File: config.mk
export PLATFORM = asap7
export DESIGN_NAME = cpu_run_ctrl_flat
export DESIGN_NICKNAME = d
export VERILOG_FILES = /design/src/rtl/cpu_run_ctrl_if.sv /design/src/rtl/cpu_run_ctrl.sv /design/src/flat_wrapper.sv
export SDC_FILE = /design/constraint.sdc
export NUM_CORES = 1
export LEC_CHECK = 0
export ABC_AREA = 1
export BUFFER_PORTS_ARGS = -buffer_cell BUFx3_ASAP7_75t_R
export CAP_MARGIN = 20
export CORE_MARGIN = 1.2
export CORE_UTILIZATION = 55
export CORNER = TC
export CTS_BUF_LIST = BUFx4_ASAP7_75t_R BUFx8_ASAP7_75t_R BUFx16f_ASAP7_75t_R
export DETAILED_ROUTE_END_ITERATION = 10
export HOLD_SLACK_MARGIN = 15.0
export PLACE_DENSITY = 0.87
export SLEW_MARGIN = 20
export SYNTH_ARGS = -nofsm -noshare
export SYNTH_HDL_FRONTEND = slang
export SYNTH_SLANG_ARGS = --single-unit
File: constraint.sdc
# times in ps, capacitances in fF
create_clock -name clk -period 460 [get_ports clk]
set_clock_uncertainty 20 [all_clocks]
set_input_delay 0 -clock clk [delete_from_list [all_inputs] [get_ports clk]]
set_output_delay 0 -clock clk [all_outputs]
set_load 2 [all_outputs]
File: src/rtl/cpu_run_ctrl_if.sv
// Debug register-read channel between a debug requester (SSD display, trace dump)
// and the cpu_run_ctrl run-control sequencer.
interface cpu_run_ctrl_if;
  logic        dbg_rd_req;
  logic [4:0]  dbg_rd_idx;
  logic        dbg_rd_valid;
  logic [31:0] dbg_rd_data;

  modport master (
    output dbg_rd_req,
    output dbg_rd_idx,
    input  dbg_rd_valid,
    input  dbg_rd_data
  );

  modport slave (
    input  dbg_rd_req,
    input  dbg_rd_idx,
    output dbg_rd_valid,
    output dbg_rd_data
  );
endinterface

File: src/rtl/cpu_run_ctrl.sv
// Run-control sequencer (halt / free-run / single-step / PC breakpoint) that gates the
// pipeline and lends register-file read port 1 to a debug requester while halted.
// Breakpoint logic is compiled in only when CPU_RUN_CTRL_BP_EN is defined.
module cpu_run_ctrl #(
  parameter int STEP_CYCLES = 1,
  parameter int CNT_W       = 32
) (
  input  logic             clk,
  input  logic             reset,
  input  logic             run_req,
  input  logic             halt_req,
  input  logic             step_req,
  input  logic             bp_valid,
  input  logic [31:0]      bp_addr,
  input  logic [31:0]      pc_if,
  output logic             cpu_en,
  output logic             halted,
  output logic             step_done,
  output logic             bp_hit,
  output logic [CNT_W-1:0] cycle_cnt,
  cpu_run_ctrl_if.slave    dbg,
  output logic             rf_dbg_sel,
  output logic [4:0]       rf_rd_idx,
  input  logic [31:0]      rf_rd_data
);

  typedef enum logic [1:0] {
    HALT = 2'b00,
    RUN  = 2'b01,
    STEP = 2'b10
  } state_e;

  state_e           state_q, state_d;
  logic             step_req_q;
  logic [7:0]       step_cnt_q, step_cnt_d;
  logic             step_done_q, step_done_d;
  logic             bp_hit_q, bp_hit_d;
  logic [CNT_W-1:0] cycle_cnt_q, cycle_cnt_d;
  logic             rd_pend_q, rd_pend_d;
  logic             rd_valid_q, rd_valid_d;
  logic [31:0]      rd_data_q, rd_data_d;
  logic [4:0]       rd_idx_q, rd_idx_d;
  logic             step_edge;
  logic             bp_match;
  logic             rd_accept;

`ifdef CPU_RUN_CTRL_BP_EN
  logic        bp_armed_q, bp_armed_d;
  logic [31:0] bp_addr_q;

  assign bp_match = bp_valid & bp_armed_q & (pc_if == bp_addr);

  // Disarm on a hit so a resume can move the held instruction past bp_addr.
  always_comb begin
    bp_armed_d = bp_armed_q;
    if (cpu_en || (bp_addr != bp_addr_q)) bp_armed_d = 1'b1;
    if (bp_hit_d) bp_armed_d = 1'b0;
  end

  always_ff @(posedge clk or negedge reset) begin
    if (!reset) begin
      bp_armed_q <= 1'b1;
      bp_addr_q  <= '0;
    end else begin
      bp_armed_q <= bp_armed_d;
      bp_addr_q  <= bp_addr;
    end
  end
`else
  logic unused_bp;
  assign unused_bp = ^{bp_valid, bp_addr, pc_if};
  assign bp_match  = 1'b0;
`endif

  assign step_edge = step_req & ~step_req_q;
  assign halted    = (state_q == HALT);
  assign rd_accept = halted & dbg.dbg_rd_req & ~rd_pend_q;

  always_comb begin
    cpu_en = 1'b0;
    case (state_q)
      RUN:     cpu_en = ~halt_req & ~bp_match;
      STEP:    cpu_en = ~halt_req;
      default: cpu_en = 1'b0;
    endcase
  end

  always_comb begin
    state_d     = state_q;
    step_cnt_d  = step_cnt_q;
    step_done_d = 1'b0;
    bp_hit_d    = 1'b0;
    case (state_q)
      HALT: begin
        if (!halt_req) begin
          if (step_edge) begin
            state_d    = STEP;
            step_cnt_d = 8'(STEP_CYCLES);
          end else if (run_req) begin
            state_d = RUN;
          end
        end
      end
      RUN: begin
        if (halt_req) begin
          state_d = HALT;
        end else if (bp_match) begin
          state_d  = HALT;
          bp_hit_d = 1'b1;
        end else if (!run_req) begin
          state_d = HALT;
        end
      end
      STEP: begin
        step_cnt_d = step_cnt_q - 8'd1;
        if (halt_req) begin
          state_d    = HALT;
          step_cnt_d = '0;
        end else if (step_cnt_q == 8'd1) begin
          state_d     = HALT;
          step_done_d = 1'b1;
        end
      end
      default: state_d = HALT;
    endcase

    cycle_cnt_d = cycle_cnt_q + CNT_W'(cpu_en);

    // A pending read completes only if the port is still ours; leaving HALT cancels it.
    rd_pend_d  = rd_accept;
    rd_valid_d = rd_pend_q & halted;
    rd_idx_d   = rd_accept ? dbg.dbg_rd_idx : rd_idx_q;
    rd_data_d  = (rd_pend_q & halted) ? rf_rd_data : rd_data_q;
  end

  always_ff @(posedge clk or negedge reset) begin
    if (!reset) begin
      state_q     <= HALT;
      step_req_q  <= 1'b0;
      step_cnt_q  <= '0;
      step_done_q <= 1'b0;
      bp_hit_q    <= 1'b0;
      cycle_cnt_q <= '0;
      rd_pend_q   <= 1'b0;
      rd_valid_q  <= 1'b0;
      rd_data_q   <= '0;
      rd_idx_q    <= '0;
    end else begin
      state_q     <= state_d;
      step_req_q  <= step_req;
      step_cnt_q  <= step_cnt_d;
      step_done_q <= step_done_d;
      bp_hit_q    <= bp_hit_d;
      cycle_cnt_q <= cycle_cnt_d;
      rd_pend_q   <= rd_pend_d;
      rd_valid_q  <= rd_valid_d;
      rd_data_q   <= rd_data_d;
      rd_idx_q    <= rd_idx_d;
    end
  end

  assign step_done        = step_done_q;
  assign bp_hit           = bp_hit_q;
  assign cycle_cnt        = cycle_cnt_q;
  assign rf_dbg_sel       = halted;
  assign rf_rd_idx        = rd_idx_q;
  assign dbg.dbg_rd_valid = rd_valid_q;
  assign dbg.dbg_rd_data  = rd_data_q;

endmodule

File: src/flat_wrapper.sv
// flat-port wrapper written by rule: the top's interface ports become plain ports
module cpu_run_ctrl_flat 
#(
  parameter int STEP_CYCLES = 1,
  parameter int CNT_W       = 32
)
  (clk, reset, run_req, halt_req, step_req, bp_valid, bp_addr, pc_if, cpu_en, halted, step_done, bp_hit, cycle_cnt, rf_dbg_sel, rf_rd_idx, rf_rd_data, dbg_dbg_rd_req, dbg_dbg_rd_idx, dbg_dbg_rd_valid, dbg_dbg_rd_data);
  cpu_run_ctrl_if dbg_i ();
  input  logic clk;
  input  logic reset;
  input  logic run_req;
  input  logic halt_req;
  input  logic step_req;
  input  logic bp_valid;
  input  logic [31:0] bp_addr;
  input  logic [31:0] pc_if;
  output logic cpu_en;
  output logic halted;
  output logic step_done;
  output logic bp_hit;
  output logic [CNT_W-1:0] cycle_cnt;
  output logic rf_dbg_sel;
  output logic [4:0] rf_rd_idx;
  input  logic [31:0] rf_rd_data;
  input wire logic [$bits(dbg_i.dbg_rd_req)-1:0] dbg_dbg_rd_req;
  input wire logic [$bits(dbg_i.dbg_rd_idx)-1:0] dbg_dbg_rd_idx;
  output wire logic [$bits(dbg_i.dbg_rd_valid)-1:0] dbg_dbg_rd_valid;
  output wire logic [$bits(dbg_i.dbg_rd_data)-1:0] dbg_dbg_rd_data;
  assign dbg_i.dbg_rd_req = dbg_dbg_rd_req;
  assign dbg_i.dbg_rd_idx = dbg_dbg_rd_idx;
  assign dbg_dbg_rd_valid = dbg_i.dbg_rd_valid;
  assign dbg_dbg_rd_data = dbg_i.dbg_rd_data;
  cpu_run_ctrl #(.STEP_CYCLES(STEP_CYCLES), .CNT_W(CNT_W)) u_core (.clk(clk), .reset(reset), .run_req(run_req), .halt_req(halt_req), .step_req(step_req), .bp_valid(bp_valid), .bp_addr(bp_addr), .pc_if(pc_if), .cpu_en(cpu_en), .halted(halted), .step_done(step_done), .bp_hit(bp_hit), .cycle_cnt(cycle_cnt), .dbg(dbg_i), .rf_dbg_sel(rf_dbg_sel), .rf_rd_idx(rf_rd_idx), .rf_rd_data(rf_rd_data));
endmodule
* Yosys cells after proc, flatten, opt, wreduce, memory -nomap -nowiden
Index checks and enable logic that the tools add are counted.
** Operators by class
- Bitwise logic cells :: 7
- Reductions and logical operators :: 5
- Muxes and demuxes :: 16
- Eq/ne operators :: 8
- $add $sub $neg :: 2
** Operators by type and width (count)
- adder 32 x 1 -> 32 bit :: 1
- 2-to-1 mux 8 bit :: 3
- one-hot mux 8 bit (2 select lines) :: 1
- 2-to-1 mux 2 bit :: 7
- equality test 8 x 1 -> 1 bit, second input constant :: 1
- subtractor 8 x 1 -> 8 bit, second input constant :: 1
- != test 3 bit, second input constant :: 2
- one-hot mux 2 bit (3 select lines) :: 1
- bitwise AND 1 bit :: 4
- 2-to-1 mux 1 bit :: 4
- != test 2 bit, second input constant :: 2
- AND reduction 4 bit :: 1
- != test 3 x 2 -> 1 bit, second input constant :: 1
- NOT 1 bit :: 3
- AND reduction 3 bit :: 1
- equality test 2 x 1 -> 1 bit, second input constant :: 1
- equality test 2 bit, second input constant :: 1
- logical NOT 2 bit :: 1
- nonzero test 2 bit :: 1
- OR reduction 2 bit :: 1
** Word-level totals
- Flip-flop bits (word level) :: 83
- Output and inout bits :: 75
- Logic and storage cells :: 47

* Longest topological paths before layout
- Depth after elaboration :: 5
- Gate-level depth with buffers :: 8
- Mapped depth without buffers :: 8

* Least setup slack after synthesis
Ideal clock, no wire load.
- Path type :: reg2reg
- Start point :: register u_core.state_q[1]
- End point :: register u_core.cycle_cnt_q[24], in the netlist u_core.cycle_cnt[24]
- Setup slack :: 179.9 ps
- Required time :: 418.8 ps
- Arrival time :: 238.9 ps
- Stages on the path, launching flop included :: 8
- Cell sequence :: DFFASRHQNx1 > XOR2x2 > NAND3x2 > NOR2x2 > NAND2x2 > NOR2x2 > AND2x2 > NOR2x2
** On the way
- Cells in the longest elaborated chain, start to end :: 4
- Elaborated cells on any way between the ends :: 5
- Those cells by class :: add/sub (1); eq/ne (2); mux (1); reduce/logical (1)
** RTL lines
- start, declared :: RTL line cpu_run_ctrl.sv:33 : state_e state_q, state_d;
- start signal, assigned :: RTL line cpu_run_ctrl.sv:149 : state_q <= state_d;
- equality test 2 x 1 -> 1 bit / equality test 2 bit (equally long branches) :: RTL line cpu_run_ctrl.sv:81 : case (state_q)
- OR reduction 2 bit (no line) (*)
- 2-to-1 mux 1 bit (*)
- adder 32 x 1 -> 32 bit (*) :: RTL line cpu_run_ctrl.sv:127 : cycle_cnt_d = cycle_cnt_q + CNT_W'(cpu_en);
- net u_core.cycle_cnt_d[24] :: RTL line cpu_run_ctrl.sv:38 : logic [CNT_W-1:0] cycle_cnt_q, cycle_cnt_d;
- end signal, assigned :: RTL line cpu_run_ctrl.sv:154 : cycle_cnt_q <= cycle_cnt_d;
- end, declared :: RTL line cpu_run_ctrl.sv:38
The timed path passes the listed nets; every way through them passes the cells marked *.
A chain may end at the register's enable or synchronous reset.

* Final worst setup path
- Start point :: register u_core.state_q[1]
- End point :: register u_core.rd_data_q[31], in the netlist u_core.dbg.dbg_rd_data[31]
** On the way
- Cells in the longest elaborated chain, start to end :: 2
** RTL lines
- logical NOT 2 bit :: RTL line cpu_run_ctrl.sv:76 : assign halted = (state_q == HALT);
- bitwise AND 1 bit :: RTL line cpu_run_ctrl.sv:133 : rd_data_d = (rd_pend_q & halted) ? rf_rd_data : rd_data_q;
- end signal, assigned :: RTL line cpu_run_ctrl.sv:157 : rd_data_q <= rd_data_d;
- end, declared :: RTL line cpu_run_ctrl.sv:41 : logic [31:0] rd_data_q, rd_data_d;
No other way between the ends.

==> results.md <==
- Outcome: finished, final reports clean
- CTS H-tree lvls: 3
- Total chip power: ~1 mW
- Nets: 968
- Syn_area_per_cell: 0.1442 sq um
- Max Fanout on Critical Path: 65
- Max Cap Viol: 0
- Routed M3 length: 1004 microns
- Worst Tran Pin Value: 125.9 ps
- Post-CTS Repair Setup Buffers: 0
- Clock period minus worst slack: around 340 ps
- N_diodes: 0
- Vias/cell: roughly 6.3
- Via Count: 5,908
- Max_slew headroom: 60.67%
- FMAX: approximately 3000 MHz
- CTS tree: built
- Final Worst Setup Slack: around 120 ps
- Clock Path Buffers: 2
- Setup TNS: 0 ps
- Top Ports: roughly 180
- Chip width: 13.13 microns
- DR iter-0 viols: about 130
- Yosys Warn Count: 1
- M4 wire len: between 300 and 400 microns
- M2 WL: ~630 microns
- Clock Tree Root: BUFx4
- Final hold vios: 0
- Core ar.: approximately 110 sq um
- CTS clock-pin slew for the worst setup and hold paths: 26 ps
- Synth area leaders: DFFASRHQNx1, NOR2x1, XOR2x2
- Post-Synthesis Cells: 439
- Post-route antenna net violation count: 0
- Post-synth top flop: DFFASRHQNx1
- Pleak: roughly 75 nW
- Cell mode on critical path: NOR2x1
- HP Class: primary input to flip-flop
- Num rows: 39
- Worst slack at placement: between 150 and 200 ps
- Average wire per standard cell: ~2.2 microns
- Register bit total from synthesis: between 80 and 90
- Area of the die: 172.3 sq um
- Global-route wire length before repair: about 2600 microns
- Synth-to-Final Area Change: 52.97%
- WP data required: 489 ps
- HPWL Detailed: between 900 and 1000 microns
- Share of cells above drive strength 1: 47.86%
- Clock latency on the worst-skew pair: 66 ps
- Largest net degree at the start of global routing: 66
- Final std cells w/o fill: ~940
- Total gr overflow: 0
- Top post-synthesis cells by count: INVx1, DFFASRHQNx1, NOR2x1
- Mapped cell area: 63.31 sq um
- Vias in the first global route: just over 5k
- Final period utilization: about three quarters
- Die Y: around 13 microns
- Cts hold-fix bufs: 147
- Setup violators final: 0
- Initial Util: 56.51%
- Number of instances in the placed design: between 700 and 800
- DRC: 0
- CP Data Arrival Time: about 370 ps
- Most numerous cell in the Yosys netlist: INVx1
- Post_cts resized: 0
- Worst setup SP type: flip-flop
- Synth top area share: between 40% and 50%
- Area leader, netlist: DFFASRHQNx1
- Power density cells: between 10,000 and 15,000 nW/um^2
- Ys async rst share: 100.0%
- CP delay by family, top: simple AND/OR/NAND/NOR gates
- GRT Resource Usage Total: around 11%
- Distinct cells, synth: 26
- Crit-path max cell delay: about 85 ps
- Clock sink count: 83
- CP max-delay cell: DFFASRHQNx1
- Peak supply drop: ~11 mV
- Post-layout util: between 80% and 90%
- Sequence of cells on the critical path: AND2x2 -> INVx1 -> NOR2x1 -> BUFx6f -> NOR2x1 -> AO21x1 -> BUFx2
- CP Buf/Inv Count: 3
- Drt pass-1 iters: 4
- Seq/Total Area, Yosys: about 50%
- Pins Over Slew Limit: 0
- WL final: approximately 2000 microns
- Worst Setup End Kind: flip-flop
- Placer Congestion: ~0.56
- RSZ-0062 raised after global routing: no
- Port Buf Inserts: approximately 120
- WS Path Type: flip-flop to flip-flop
- Cts bufs inserted: 9
[worst paths after layout]
check	start	cells past startpoint	end	slack, ps
worst max-delay path	u_core.state_q[1]$_DFFE_PN0P_	7	u_core.dbg.dbg_rd_data[31]$_DFFE_PN0P_	119
worst max register to register	u_core.state_q[1]$_DFFE_PN0P_	7	u_core.dbg.dbg_rd_data[31]$_DFFE_PN0P_	119
worst min-delay path	rf_rd_data[20]	7	u_core.dbg.dbg_rd_data[20]$_DFFE_PN0P_	16
max in group asynchronous	reset	9	u_core.cycle_cnt[9]$_DFF_PN0_	331
worst min register to register	u_core.step_cnt_q[7]$_DFFE_PN0P_	1	u_core.step_cnt_q[7]$_DFFE_PN0P_	46
min in group asynchronous	reset	8	u_core.step_cnt_q[4]$_DFFE_PN0P_	22
[worst register-to-register path, stage delays in order, from the launching register on]
cell and delay, ps:
DFFASRHQNx1 85, AND2x2 43, INVx1 19, NOR2x1 16
BUFx6f 45, NOR2x1 52, AO21x1 24, BUFx2 20
[report_power, final]
part | internal [mW] | switching [mW]
Combinational | 0.265 | 0.264
Sequential | 0.272 | 0.0642
Clock | 0.0566 | 0.0736
[kinds of logic (layout without fill, tap and decap cells)]
logic type             count (synthesis)  after routing  share of synthesized area [%]
AND/OR/NAND/NOR                      151            151                          24.53
XOR/XNOR                              29             29                          7.347
buffers and inverters                109            453                          8.337
flip-flops                            83             83                          49.70
AO/OA/AOI/OAI                         65             65                          9.949
other                                  2             84                         0.1382
[per-stage QoR]
step	hold WS (ps)	instance area, sq um
CTS	-18.54	91.52
floorplan	-41.16	66.89
detailed placement	-14.95	79.14
finish	16.07	96.84
global route	13.52	96.84
global placement	-14.92	78.50
[flip-flops by register name, indices dropped and copies added, names as in the netlist]
name and cells:
u_core.cycle_cnt 32, u_core.dbg.dbg_rd_data 32, u_core.step_cnt_q 8, u_core.rf_rd_idx 5, u_core.state_q 2, u_core.dbg.dbg_rd_valid 1, u_core.rd_pend_q 1, u_core.step_done 1
u_core.step_req_q 1
[cell type report]
| type | instances | area, sq um |
|---|---|---|
| Sequential cell | 83 | 31.46 |
| Inverter | 98 | 4.316 |
| Timing Repair Buffer | 339 | 26.97 |
| Clock inverter | 4 | 0.2916 |
| Tap cell | 78 | 2.274 |
| Fill cell | 373 | 15.18 |
| Clock buffer | 12 | 1.371 |
| Tie cell | 84 | 3.674 |
| Multi-Input combinational cell | 245 | 26.48 |
[layer usage]
| layer | track usage (%) | up-vias | share of wire (%) |
|---|---|---|---|
| M1 | - | 2077 | - |
| M2 | 24.57 | 3033 | 31 |
| M3 | 23.70 | 720 | 49 |
| M4 | 3.895 | 78 | 17 |
| M5 | 3.428 | 0 | 2.9 |
| M6 | 0 | 0 | 0 |
| M7 | 0 | - | 0 |
[layout by cell type, fill, tap and decap left out, drive strengths merged]
master     instances
NOR3               4
AND3              18
AND2              14
BUF              351
AND4               2
OA21               6
XOR2              29
AOI21              3
NAND2             19
AO21              45
OR3                2
NOR2              75
TIEHI             83
NAND3             17
INV              102
OAI21              7
TIELO              1
DFFASRHQN         83
OAI22              4
Note: power is estimated with default switching activity, not from simulation.
